**src/rtl/obs_pkg.sv**
```systemverilog
// Shared types and constants for the obstacle scheduler.
package obs_pkg;
    localparam int NUM_SLOTS = 3;
    localparam int X_W       = 13;
    localparam int GAP_W     = 10;

    localparam logic [1:0] OBS_SMALL = 2'd0;
    localparam logic [1:0] OBS_BIG   = 2'd1;
    localparam logic [1:0] OBS_PTERO = 2'd2;

    localparam int SMALL_W = 17;
    localparam int BIG_W   = 25;
    localparam int PTERO_W = 46;
    localparam int SPRITE_MAX_W = (PTERO_W > BIG_W) ?
                                  ((PTERO_W > SMALL_W) ? PTERO_W : SMALL_W) :
                                  ((BIG_W > SMALL_W) ? BIG_W : SMALL_W);

    typedef enum logic [1:0] {ST_IDLE, ST_RUN, ST_FROZEN} state_t;
endpackage

```
**src/rtl/obstacle_scheduler_if.sv**
```systemverilog
// Game-FSM controls in, obstacle slot state out.
interface obstacle_scheduler_if;
    import obs_pkg::*;
    logic                    frame_tick;
    logic                    game_run;
    logic                    game_clear;
    logic                    collision;
    logic [3:0]              speed;
    logic signed [X_W-1:0]   cactus_x [NUM_SLOTS];
    logic [NUM_SLOTS-1:0]    cactus_active;
    logic [1:0]              cactus_type [NUM_SLOTS];
    logic                    frozen;

    modport master (output frame_tick, game_run, game_clear, collision, speed,
                    input  cactus_x, cactus_active, cactus_type, frozen);
    modport slave  (input  frame_tick, game_run, game_clear, collision, speed,
                    output cactus_x, cactus_active, cactus_type, frozen);
endinterface

```
**src/rtl/obs_lfsr16.sv**
```systemverilog
// Free-running 16-bit Fibonacci LFSR (taps 16,14,13,11); exposes its low OUT_W bits.
module obs_lfsr16 #(
    parameter logic [15:0] SEED  = 16'hACE1,
    parameter int          OUT_W = 16
) (
    input  logic             clk,
    input  logic             rst_n,
    output logic [OUT_W-1:0] q
);
    logic [15:0] r;

    always_ff @(posedge clk or negedge rst_n) begin
        if (!rst_n) r <= SEED;
        else        r <= {r[14:0], r[15] ^ r[13] ^ r[12] ^ r[10]};
    end

    assign q = r[OUT_W-1:0];
endmodule

```
**src/rtl/obstacle_scheduler.sv**
```systemverilog
// Three-slot obstacle spawner/scroller. Define OBS_PTERO_EN to allow pterodactyl spawns.
module obstacle_scheduler
    import obs_pkg::*;
#(
    parameter int          SCREEN_W  = 640,
    parameter int          OBS_MAX_W = SPRITE_MAX_W,
    parameter int          MIN_GAP   = 220,
    parameter logic [15:0] LFSR_SEED = 16'hACE1
) (
    input  logic                 clk,
    input  logic                 rst_n,
    obstacle_scheduler_if.slave  bus
);
`ifdef OBS_PTERO_EN
    localparam int RND_W = 10;
`else
    localparam int RND_W = 9;
`endif
    localparam logic signed [X_W-1:0] SPAWN_X  = X_W'(SCREEN_W);
    localparam logic signed [X_W-1:0] RETIRE_X = X_W'(-OBS_MAX_W);

    state_t                  state, state_nxt;
    logic signed [X_W-1:0]   x [NUM_SLOTS];
    logic signed [X_W-1:0]   x_nxt [NUM_SLOTS];
    logic [1:0]              typ [NUM_SLOTS];
    logic [1:0]              typ_nxt [NUM_SLOTS];
    logic [NUM_SLOTS-1:0]    act, act_nxt;
    logic [GAP_W-1:0]        gap, gap_nxt, next_gap, next_gap_nxt;
    logic [GAP_W:0]          gap_sum;
    logic [RND_W-1:0]        rnd;
    logic [1:0]              spawn_type;
    logic                    spawned;

    obs_lfsr16 #(.SEED(LFSR_SEED), .OUT_W(RND_W)) u_lfsr (.clk(clk), .rst_n(rst_n), .q(rnd));

`ifdef OBS_PTERO_EN
    assign spawn_type = (rnd[9:8] == 2'd3) ? OBS_SMALL : rnd[9:8];
`else
    assign spawn_type = {1'b0, rnd[8]};
`endif

    always_ff @(posedge clk or negedge rst_n) begin
        if (!rst_n) begin
            state    <= ST_IDLE;
            act      <= '0;
            gap      <= '0;
            next_gap <= GAP_W'(MIN_GAP);
            for (int i = 0; i < NUM_SLOTS; i++) begin
                x[i]   <= '0;
                typ[i] <= OBS_SMALL;
            end
        end else begin
            state    <= state_nxt;
            act      <= act_nxt;
            gap      <= gap_nxt;
            next_gap <= next_gap_nxt;
            x        <= x_nxt;
            typ      <= typ_nxt;
        end
    end

    always_comb begin
        state_nxt    = state;
        act_nxt      = act;
        gap_nxt      = gap;
        next_gap_nxt = next_gap;
        x_nxt        = x;
        typ_nxt      = typ;
        spawned      = 1'b0;
        gap_sum      = {1'b0, gap} + (GAP_W + 1)'(bus.speed);

        if (bus.game_clear) begin
            state_nxt    = ST_IDLE;
            act_nxt      = '0;
            gap_nxt      = '0;
            next_gap_nxt = GAP_W'(MIN_GAP);
        end else begin
            unique case (state)
                ST_IDLE: if (bus.game_run) state_nxt = ST_RUN;
                ST_RUN: begin
                    if (bus.collision) begin
                        state_nxt = ST_FROZEN;
                    end else if (!bus.game_run) begin
                        state_nxt = ST_IDLE;
                    end else if (bus.frame_tick) begin
                        for (int i = 0; i < NUM_SLOTS; i++) begin
                            if (act[i]) begin
                                x_nxt[i] = x[i] - X_W'(bus.speed);
                                if (x_nxt[i] <= RETIRE_X) act_nxt[i] = 1'b0;
                            end
                        end
                        gap_nxt = gap_sum[GAP_W] ? '1 : gap_sum[GAP_W-1:0];
                        // Free slots come from the pre-tick mask, so a slot retiring now waits a tick.
                        if (bus.speed != 4'd0 && gap_nxt >= next_gap) begin
                            for (int i = 0; i < NUM_SLOTS; i++) begin
                                if (!act[i] && !spawned) begin
                                    spawned    = 1'b1;
                                    act_nxt[i] = 1'b1;
                                    x_nxt[i]   = SPAWN_X;
                                    typ_nxt[i] = spawn_type;
                                end
                            end
                        end
                        if (spawned) begin
                            gap_nxt      = '0;
                            next_gap_nxt = GAP_W'(MIN_GAP) + {2'b00, rnd[7:0]};
                        end
                    end
                end
                ST_FROZEN: ;
                default: state_nxt = ST_IDLE;
            endcase
        end
    end

    assign bus.cactus_x      = x;
    assign bus.cactus_type   = typ;
    assign bus.cactus_active = act;
    assign bus.frozen        = (state == ST_FROZEN);
endmodule

```
**src/flat_wrapper.sv**
```systemverilog
// flat-port wrapper written by rule: the top's interface ports become plain ports
module obstacle_scheduler_flat import obs_pkg::*;
#(
    parameter int          SCREEN_W  = 640,
    parameter int          OBS_MAX_W = SPRITE_MAX_W,
    parameter int          MIN_GAP   = 220,
    parameter logic [15:0] LFSR_SEED = 16'hACE1
)
  (clk, rst_n, bus_frame_tick, bus_game_run, bus_game_clear, bus_collision, bus_speed, bus_cactus_x, bus_cactus_active, bus_cactus_type, bus_frozen);
  obstacle_scheduler_if bus_i ();
  input  logic clk;
  input  logic rst_n;
  input wire logic [$bits(bus_i.frame_tick)-1:0] bus_frame_tick;
  input wire logic [$bits(bus_i.game_run)-1:0] bus_game_run;
  input wire logic [$bits(bus_i.game_clear)-1:0] bus_game_clear;
  input wire logic [$bits(bus_i.collision)-1:0] bus_collision;
  input wire logic [$bits(bus_i.speed)-1:0] bus_speed;
  output wire logic [$bits(bus_i.cactus_x)-1:0] bus_cactus_x;
  output wire logic [$bits(bus_i.cactus_active)-1:0] bus_cactus_active;
  output wire logic [$bits(bus_i.cactus_type)-1:0] bus_cactus_type;
  output wire logic [$bits(bus_i.frozen)-1:0] bus_frozen;
  assign bus_i.frame_tick = bus_frame_tick;
  assign bus_i.game_run = bus_game_run;
  assign bus_i.game_clear = bus_game_clear;
  assign bus_i.collision = bus_collision;
  assign bus_i.speed = bus_speed;
  assign bus_cactus_x = {>>{bus_i.cactus_x}};
  assign bus_cactus_active = bus_i.cactus_active;
  assign bus_cactus_type = {>>{bus_i.cactus_type}};
  assign bus_frozen = bus_i.frozen;
  obstacle_scheduler #(.SCREEN_W(SCREEN_W), .OBS_MAX_W(OBS_MAX_W), .MIN_GAP(MIN_GAP), .LFSR_SEED(LFSR_SEED)) u_core (.clk(clk), .rst_n(rst_n), .bus(bus_i));
endmodule
```
**config.mk**
```make
export PLATFORM = ihp-sg13g2
export DESIGN_NAME = obstacle_scheduler_flat
export DESIGN_NICKNAME = d
export VERILOG_FILES = /design/src/rtl/obs_pkg.sv /design/src/rtl/obstacle_scheduler_if.sv /design/src/rtl/obs_lfsr16.sv /design/src/rtl/obstacle_scheduler.sv /design/src/flat_wrapper.sv
export SDC_FILE = /design/constraint.sdc
export NUM_CORES = 1
export LEC_CHECK = 0
export ABC_AREA = 1
export BUFFER_PORTS_ARGS = -buffer_cell sg13g2_buf_2
export CORE_ASPECT_RATIO = 1.5
export CORE_MARGIN = 17
export CORE_UTILIZATION = 50
export CTS_CLUSTER_SIZE = 7
export DETAILED_ROUTE_END_ITERATION = 16
export GPL_TIMING_DRIVEN = 0
export HOLD_SLACK_MARGIN = 0.03
export PLACE_DENSITY = 0.77
export SLEW_MARGIN = 20
export SYNTH_ARGS = -nofsm -noshare
export SYNTH_HDL_FRONTEND = slang
export SYNTH_SLANG_ARGS = --single-unit
```
**constraint.sdc**
```tcl
create_clock -name clk -period 6.05 [get_ports clk]
set_clock_uncertainty 0.2 [all_clocks]
set_input_delay 1.21 -clock clk [delete_from_list [all_inputs] [get_ports clk]]
set_output_delay 1.21 -clock clk [all_outputs]
set_load 0.02 [all_outputs]
```
==> impl_metrics.toml, run 1 <==
[logic_synthesis]
synth_comb_area_leader = "simple AND/OR/NAND/NOR gates"
yosys_warnings = 1
yosysTopAreaCellShare_pct = 45.2
yosys.area_share.simple_pct = 29.2
synth_area_um2 = 8890
ys_ff_latch = 82
yosysSeqAreaShare_pct = 45.2
ys_top_cells_by_area = "dfrbpq_1, nand2_1, xnor2_1"
yosys-mux-area-fraction_pct = 0.204
synth_compound_area_share_pct = 8.93
synth_cell_types = 33
syn_avg_cell_area_um2 = 14.0
synth_xor_area_share_pct = 8.00
netlist_instances = 636
yosys.area.top_type = "dfrbpq_1"
ys.flop_type = "dfrbpq_1"

[clock_tree]
cts_max_level = 4
numCtsBuffers = 17
max-clock-path-buffers = 2
hold_buffers = 5
cts_resized = 0
cts_tree = "built"
cts-root-buf = "buf_8"
clk_pin_slew_ns = 0.03
clock-sinks = 82
clk_latency_ns = 0.29
cts_setup_buffers = 0

[min_path]
min_path_type = "register to register"

[run_status]
violations = "max-fanout violations"
status = "finished with violations"

[global_route]
grt_max_degree = 17
grt_pass1_wl_um = 29200
grt_overflow = 0
grt_util_all_layers_pct = 9.04
antenna_found_initial = 0
grt_pass1_vias = 4475

[timing]
fmax_mhz = 269
rsz0062_at_grt = "no"
relSlewSlack_pct = 85.6
fin_crit_sh_pct = 61.3
fin_crit_ns = 3.71
hold_viol = 0
setup_viol = 0
worst_pin_slew_ns = 0.361
final_max_slew_viol_count = 0
drv_fanout = 1
tns_ns = 0

[setup_path]
ff2ff_setup_slack_ns = 3.24
crit_path_max_fanout = 8
cp.required_ns = 6.01
worst-setup-path-type = "input pin to register"
end_kind = "register"
start_kind = "input pin"
arrival_ns = 3.67

[die]
die_area_um2 = 28200
core_area_um2 = 17200
initial_utilization_pct = 51.6
die_y_um = 197
nWellTaps = 0
io-pin-count = 59
die_w_um = 143
std_cell_rows = 42

[cells_and_area]
drive_gt1_share_pct = 14.4
final_nets = 760
final_area_um2 = 10500
syn_to_final_growth_pct = 18.6
antennaDiodeCount = 0

[detailed_routing]
drc = 0
wl_um = 18300
wl_metal2_um = 10000
drt.antenna.violating_nets = 0
dr.pass1.iters = 5
viasPerCell = 6.14
wl_per_cell_um = 24.1
num_vias = 4681
wl_metal3_um = 7020
wl_metal4_um = 1280
drtIter0Drc = 299

[power_and_ir_drop]
report.power.total_mw = 1.54
pwr_density_cell_nw_per_um2 = 146
ir_drop_uv = 2040
total_leakage_power_nw = 487

[place]
dpl.hpwl_um = 14000
place_area_um2 = 9640
io_buffers = 51
gp_congestion = 0.481

[flow_run]
maxCapViolCount = 0
[kinds of logic after synthesis]
family	Yosys count
flip-flops	82
multiplexers	1
AND/OR/NAND/NOR	307
XOR/XNOR	49
AO/OA/AOI/OAI	86
other	1
buffers and inverters	110
[Yosys cell counts (12+ instances only)]
master and number:
a21oi_1 24, buf_1 20, dfrbpq_1 82, inv_1 78, nand2_1 103, nand2_2 24, nand2b_1 12, nand3_1 50
nand4_1 14, nor2_1 66, nor3_1 17, o21ai_1 55, xnor2_1 36, xor2_1 13
[cells in the final DEF (no fill, tap or decap), types with 24 or more instances in the layout]
cell type,netlist,routed
buf_1,20,57
nor2_1,66,66
inv_1,78,92
a21oi_1,24,24
xnor2_1,36,36
nand3_1,50,50
buf_2,2,53
nand2_1,103,103
dfrbpq_1,82,82
o21ai_1,55,55
nand2_2,24,24
[final timing paths]
path                            cells after the start                 from                      to
worst min-delay path                                1  u_core.u_lfsr.r[14]     u_core.u_lfsr.r[15]
worst max register to register                     27        u_core.gap[0]  u_core.bus.cactus_x[9]
worst max-delay path                               26         bus_speed[3]  u_core.bus.cactus_x[9]
max in group asynchronous                           4                rst_n     u_core.u_lfsr.r[13]
worst min register to register                      1  u_core.u_lfsr.r[14]     u_core.u_lfsr.r[15]
min in group asynchronous                           2                rst_n  u_core.bus.cactus_x[6]
[layout make-up]
| class | instances | area [um2] |
|---|---|---|
| Sequential cell | 82 | 4020 |
| Inverter | 81 | 454 |
| Clock inverter | 14 | 76.2 |
| Multi-Input combinational cell | 443 | 4120 |
| Timing Repair Buffer | 93 | 813 |
| Clock buffer | 17 | 749 |
| Tie cell | 3 | 21.8 |
| Fill cell | 888 | 6680 |
| Buffer | 29 | 292 |
[per-stage QoR]
step / instances / setup slack (ns) / hold slack [ns] / util, %
after floorplan: 638 / 2.88 / -0.00698 / -
after global placement: 689 / 2.61 / -0.000294 / 54.4
after detailed placement: 726 / 2.06 / 0.00200 / 56.0
after CTS: 762 / 2.36 / 0.0401 / 61.2
after global routing: 762 / 2.05 / 0.0521 / 61.2
final: 762 / 2.34 / 0.0341 / 61.2
[where the power goes]
| part | internal [mW] | switching [mW] | total (mW) |
|---|---|---|---|
| Sequential | 0.758 | 0.0212 | 0.779 |
| Clock | 0.402 | 0.181 | 0.584 |
| Combinational | 0.0709 | 0.106 | 0.177 |
| Total | 1.23 | 0.309 | 1.54 |
[registers in the layout (all words and copies together) (netlist names)]
| signal | count |
|---|---|
| u_core.bus.cactus_active | 3 |
| u_core.bus.cactus_type | 3 |
| u_core.bus.cactus_x | 39 |
| u_core.gap | 10 |
| u_core.next_gap | 9 |
| u_core.state | 2 |
| u_core.u_lfsr.r | 16 |
[critical path, cell delays in order]
cell	delay, ns
buf_2	0.06
buf_1	0.22
xor2_1	0.23
nand2_2	0.09
nand2_2	0.05
nand3_1	0.15
nor2b_2	0.12
nand3_1	0.11
buf_4	0.11
buf_1	0.16
nand2_2	0.07
nand2_1	0.05
and2_1	0.07
nand2_1	0.04
nand2_2	0.05
nand2_2	0.03
nand2_2	0.05
nand2_2	0.03
nand2_2	0.05
nand2_2	0.06
nand2_2	0.11
inv_4	0.05
nand2_2	0.08
buf_8	0.11
buf_1	0.18
a22oi_1	0.12
[per-layer routing]
layer   GRT usage [%]  up-vias  share of wire (%)
Metal5              0        -              0.076
Metal4          0.253        6                7.0
Metal3           12.3      201                 38
Metal2           24.8     2131                 55
Metal1              -     2343                  -
No activity file was read; power rests on OpenSTA's default activity.
==> inputs of run 2 (changes only) <==
--- a/config.mk
+++ b/config.mk
@@ -5,7 +5,7 @@
 export SDC_FILE = /design/constraint.sdc
 export NUM_CORES = 1
 export LEC_CHECK = 0
-export ABC_AREA = 1
+export ABC_AREA = 0
 export BUFFER_PORTS_ARGS = -buffer_cell sg13g2_buf_2
 export CORE_ASPECT_RATIO = 1.5
 export CORE_MARGIN = 17
@@ -14,7 +14,7 @@
 export DETAILED_ROUTE_END_ITERATION = 16
 export GPL_TIMING_DRIVEN = 0
 export HOLD_SLACK_MARGIN = 0.03
-export PLACE_DENSITY = 0.77
+export PLACE_DENSITY = 0.79
 export SLEW_MARGIN = 20
 export SYNTH_ARGS = -nofsm -noshare
 export SYNTH_HDL_FRONTEND = slang
==> constraint.sdc (replaced) <==
create_clock -name clk -period 3 [get_ports clk]
set_clock_uncertainty 0.2 [all_clocks]
set_input_delay 0.6 -clock clk [delete_from_list [all_inputs] [get_ports clk]]
set_output_delay 0.6 -clock clk [all_outputs]
set_load 0.02 [all_outputs]
==> impl_metrics.toml, run 2 <==
[run_status]
status = "finished with violations"
violations = "max-fanout violations"

[clock_tree]
clock-sinks = 82
clk_pin_slew_ns = 0.03
cts_tree = "built"
numCtsBuffers = 17
cts_max_level = 4
max-clock-path-buffers = 2
clk_latency_ns = 0.30
cts-root-buf = "buf_8"

[global_route]
grt_max_degree = 17
grt_util_all_layers_pct = 9.92
grt_overflow = 0
grt_pass1_wl_um = 35500
grt_pass1_vias = 5349
antenna_found_initial = 0

[logic_synthesis]
yosysSeqAreaShare_pct = 39.9
synth_cell_types = 38
yosys.area.top_type = "dfrbpq_1"
ys.flop_type = "dfrbpq_1"
yosysMostFrequentCell = "o21ai_1"
yosysTopAreaCellShare_pct = 39.9
syn_avg_cell_area_um2 = 14.1
ys_ff_latch = 82
ys_top_cells_by_area = "dfrbpq_1, o21ai_1, a21oi_1"
yosys_warnings = 1
synth_area_um2 = 10100
synth_common_cells = "o21ai_1, dfrbpq_1, a21oi_1"
netlist_instances = 713

[cells_and_area]
syn_to_final_growth_pct = 17.0
final_common_cell = "o21ai_1"
final_nets = 846
final_core_util_pct = 60.1
fillers = 1044
largest_reg_flops = 39
antennaDiodeCount = 0
final_cell_mix = "o21ai_1, buf_1, dfrbpq_1, inv_1, buf_2"
drive_gt1_share_pct = 11.2

[timing]
worst_pin_slew_ns = 0.388
setup_viol = 0
fin_crit_ns = 2.88
fmax_mhz = 347
final_max_slew_viol_count = 0
rsz0062_at_grt = "no"
drv_fanout = 1
fin_crit_sh_pct = 96.1
hold_viol = 0
relSlewSlack_pct = 84.5

[detailed_routing]
wl_per_cell_um = 27.0
drtIter0Drc = 487
wl_um = 22900
wl_metal3_um = 8470
num_vias = 5944
top_layer = "Metal5"
drc = 0
wl_metal2_um = 12100
viasPerCell = 7.01
drt.antenna.violating_nets = 0
wl_metal4_um = 2330
dr.pass1.iters = 5

[die]
std_cell_rows = 45
die_w_um = 150
io-pin-count = 59
die_y_um = 208
core_area_um2 = 19600
die_area_um2 = 31100
nWellTaps = 0
initial_utilization_pct = 51.4

[setup_path]
end_kind = "register"
crit_path_max_fanout = 8
cp.required_ns = 2.95
arrival_ns = 2.84
worst-setup-path-type = "input pin to register"
start_kind = "input pin"
ff2ff_setup_slack_ns = 0.31

[power_and_ir_drop]
combPwrFrac_pct = 3.9
total_leakage_power_nw = 560
seqPwrFrac_pct = 52.5
power.internal_mw = 2.28
swShare_pct = 16.4
pwr-share-clk_pct = 43.6
p_sw_mw = 0.448
report.power.total_mw = 2.73
pwr_density_cell_nw_per_um2 = 232
ir_drop_uv = 5340

[flow_run]
maxCapViolCount = 0

[place]
io_buffers = 53
dpl.hpwl_um = 17700
gp_congestion = 0.493

[min_path]
min_path_type = "register to register"
==> run 2: area by class of cell <==
type / count / area [um2] / share of cell area, %
sequential: 82 / 4020 / 34.1
clock buffer: 17 / 749 / 6.36
inverter: 51 / 281 / 2.39
timing repair buffer: 102 / 864 / 7.33
tie: 3 / 21.8 / 0.185
clock inverter: 14 / 76.2 / 0.647
multi-input combinational: 527 / 5250 / 44.5
buffer: 52 / 524 / 4.45
==> run 2: power by group through the flow <==
stage | clock (mW) | sequential (mW) | combinational, mW
floorplan | 0 | 1.45 | 0.0613
global placement | 0 | 1.45 | 0.0929
detailed placement | 0 | 1.44 | 0.105
CTS | 1.20 | 1.43 | 0.106
global route | 1.24 | 1.43 | 0.117
finish | 1.19 | 1.43 | 0.107
==> run 2: logic make-up (layout without fill, tap and decap cells) <==
logic type      after synthesis  in the layout  synth area share, %
flops                        82             82                 39.9
mux                           7              7                 1.26
other cells                   1              3               0.0721
compound gates              202            202                 20.4
xor+xnor                     27             27                 3.89
simple gates                291            291                 26.5
buf+inv                     103            236                 8.00
==> run 2: worst max-delay path, stage by stage <==
cell	delay, ns
buf_8	0.05
buf_1	0.18
a22oi_1	0.10
o21ai_1	0.07
buf_4	0.15
and4_2	0.18
buf_4	0.11
a21o_1	0.11
a21oi_1	0.06
nor2_1	0.10
buf_2	0.12
buf_1	0.18
inv_1	0.12
a21oi_1	0.31
nor2_2	0.19
a221oi_1	0.18
==> run 2: stage by stage <==
stage               setup TNS, ns  cells  hold WS, ns  area, um2  setup slack [ns]
floorplan                       0    715     -0.00596      10100             0.524
global placement                0    768      0.00299      10600             0.128
detailed placement          -3.13    813      0.00514      10900            -0.190
CTS                             0    847       0.0302      11800             0.142
global route                    0    848       0.0396      11800            0.0120
finish                          0    848       0.0263      11800             0.117
==> run 2: worst paths after layout <==
| check | startpoint | to | depth (start not counted) |
|---|---|---|---|
| setup / recovery | bus_speed[2] | u_core.bus.cactus_x[35] | 16 |
| setup reg to reg | u_core.gap[1] | u_core.bus.cactus_x[35] | 15 |
| min in group asynchronous | rst_n | u_core.gap[7] | 3 |
| max in group asynchronous | rst_n | u_core.bus.cactus_type[0] | 6 |
| hold / removal | u_core.u_lfsr.r[10] | u_core.u_lfsr.r[11] | 0 |
| hold reg to reg | u_core.u_lfsr.r[10] | u_core.u_lfsr.r[11] | 0 |
==> run 2: layer usage <==
layer | track usage [%] | vias to the layer above
Metal1 | - | 2801
Metal4 | 1.10 | 6
Metal5 | 0 | -
Metal2 | 27.5 | 2788
Metal3 | 12.8 | 349
==> run 2: what timing repair did <==
item                                   CTS  global route
hold buffers                             3             0
setup endpoints to repair                0            10
setup buffers                            0             1
gates resized for setup                  0             1
endpoints found under the hold margin    3             0
==> inputs of run 3 (changes only) <==
--- a/config.mk
+++ b/config.mk
@@ -14,7 +14,7 @@
 export DETAILED_ROUTE_END_ITERATION = 16
 export GPL_TIMING_DRIVEN = 0
 export HOLD_SLACK_MARGIN = 0.03
-export PLACE_DENSITY = 0.79
+export PLACE_DENSITY = 0.73
 export SLEW_MARGIN = 20
 export SYNTH_ARGS = -nofsm -noshare
 export SYNTH_HDL_FRONTEND = slang
==> impl_metrics.toml, run 3 (synthesis gave the netlist of run 2 again) <==
[detailed_routing]
drc = 0
viasPerCell = 6.91
wl_metal3_um = 8770
wl_metal2_um = 11800
wl_metal4_um = 2680
num_vias = 5853
dr.pass1.iters = 5
drt.antenna.violating_nets = 0
drtIter0Drc = 522
wl_um = 23400
wl_per_cell_um = 27.6

[cells_and_area]
fin_cells = 847
antennaDiodeCount = 0
largest_reg_flops = 39
syn_to_final_growth_pct = 16.8
final_nets = 845
drive_gt1_share_pct = 11.3
final_cell_mix = "o21ai_1, dfrbpq_1, buf_1, inv_1, buf_2"
final_common_cell = "o21ai_1"
seq_area_um2 = 4020
fillers = 1065
multi_input_area_um2 = 5250
final_core_util_pct = 60.0

[setup_path]
arrival_ns = 2.89
cp.required_ns = 2.97
end_kind = "register"
worst-setup-path-type = "input pin to register"
crit_path_max_fanout = 8
start_kind = "input pin"

[place]
placed_cells = 814
gp_congestion = 0.520
io_buffers = 53
dpl.hpwl_um = 18100

[timing]
hold_viol = 0
tns_ns = 0
relSlewSlack_pct = 82.1
fmax_mhz = 343
drv_fanout = 1
fin_crit_sh_pct = 97.1
worst_pin_slew_ns = 0.449
whs_ns = 0.0300
final_max_slew_viol_count = 0
setup_viol = 0
fin_crit_ns = 2.91

[run_status]
status = "finished with violations"
violations = "max-fanout violations"

[die]
die_area_um2 = 31100
std_cell_rows = 45
die_w_um = 150
nWellTaps = 0
io-pin-count = 59
core_area_um2 = 19600
initial_utilization_pct = 51.4
die_y_um = 208

[global_route]
antenna_found_initial = 0
grt_pass1_vias = 5341
grt_pass1_wl_um = 36100
grt_max_degree = 17
grt_util_all_layers_pct = 10.2
grt_overflow = 0

[clock_tree]
numCtsBuffers = 17
cts_max_level = 4
cts-root-buf = "buf_8"
max-clock-path-buffers = 2
cts_tree = "built"
clk_pin_slew_ns = 0.03
cts_setup_buffers = 0
clk_latency_ns = 0.30
clock-sinks = 82

[power_and_ir_drop]
pwr_density_cell_nw_per_um2 = 232
ir_drop_uv = 6530
total_leakage_power_nw = 556
report.power.total_mw = 2.73

[flow_run]
maxCapViolCount = 0

[min_path]
min_path_type = "register to register"
-- run 3: area by class of cell --
| class | instances | share of cell area [%] |
|---|---|---|
| Clock buffer | 17 | 6.37 |
| Multi-Input combinational cell | 527 | 44.6 |
| Sequential cell | 82 | 34.1 |
| Timing Repair Buffer | 101 | 7.22 |
| Clock inverter | 14 | 0.648 |
| Buffer | 52 | 4.46 |
| Inverter | 51 | 2.39 |
| Tie cell | 3 | 0.185 |
-- run 3: path summary, 6_finish.rpt --
kind / from / end / slack [ns] / cells after the start
hold / removal: u_core.u_lfsr.r[14] / u_core.u_lfsr.r[15] / 0.03 / 1
setup / recovery: bus_speed[2] / u_core.bus.cactus_x[19] / 0.09 / 16
setup reg to reg: u_core.gap[8] / u_core.bus.cactus_x[19] / 0.33 / 15
max in group asynchronous: rst_n / u_core.bus.cactus_type[2] / 1.28 / 6
min in group asynchronous: rst_n / u_core.bus.cactus_x[23] / 0.63 / 3
hold reg to reg: u_core.u_lfsr.r[14] / u_core.u_lfsr.r[15] / 0.03 / 1
-- run 3: through the flow --
stage / cell area [um2] / setup slack [ns]
2_1_floorplan: 10100 / 0.524
3_3_place_gp: 10600 / 0.0531
3_5_place_dp: 10900 / -0.226
4_1_cts: 11800 / 0.0777
5_1_grt: 11800 / -0.00728
6_report: 11800 / 0.0865
-- run 3: timing repair --
| item | CTS | global route |
|---|---|---|
| endpoints found under the hold margin | 2 | 0 |
| resized for setup | 0 | 2 |
| endpoints found under the setup margin | 0 | 12 |
| hold buffers | 2 | 0 |
-- run 3: per-layer routing --
metal	part of all wire, %	up-vias	global-route usage, %
Metal1	-	2806	-
Metal3	37	358	13.0
Metal4	11	8	1.29
Metal2	51	2681	28.2
Metal5	0.41	-	0
-- run 3: where the power goes --
group | switching, mW | internal (mW)
Combinational | 0.0691 | 0.0387
Clock | 0.380 | 0.812
Sequential | 0.00199 | 1.43
Total | 0.452 | 2.28
-- run 3: critical path, stage by stage --
cell	delay, ns
buf_8	0.05
buf_1	0.20
o21ai_1	0.16
a21oi_2	0.17
and3_1	0.15
buf_2	0.12
a21oi_1	0.05
a21o_1	0.13
a221oi_1	0.23
a21o_1	0.13
buf_1	0.14
nand4_1	0.24
nand2_1	0.11
buf_2	0.11
buf_1	0.20
o21ai_1	0.10
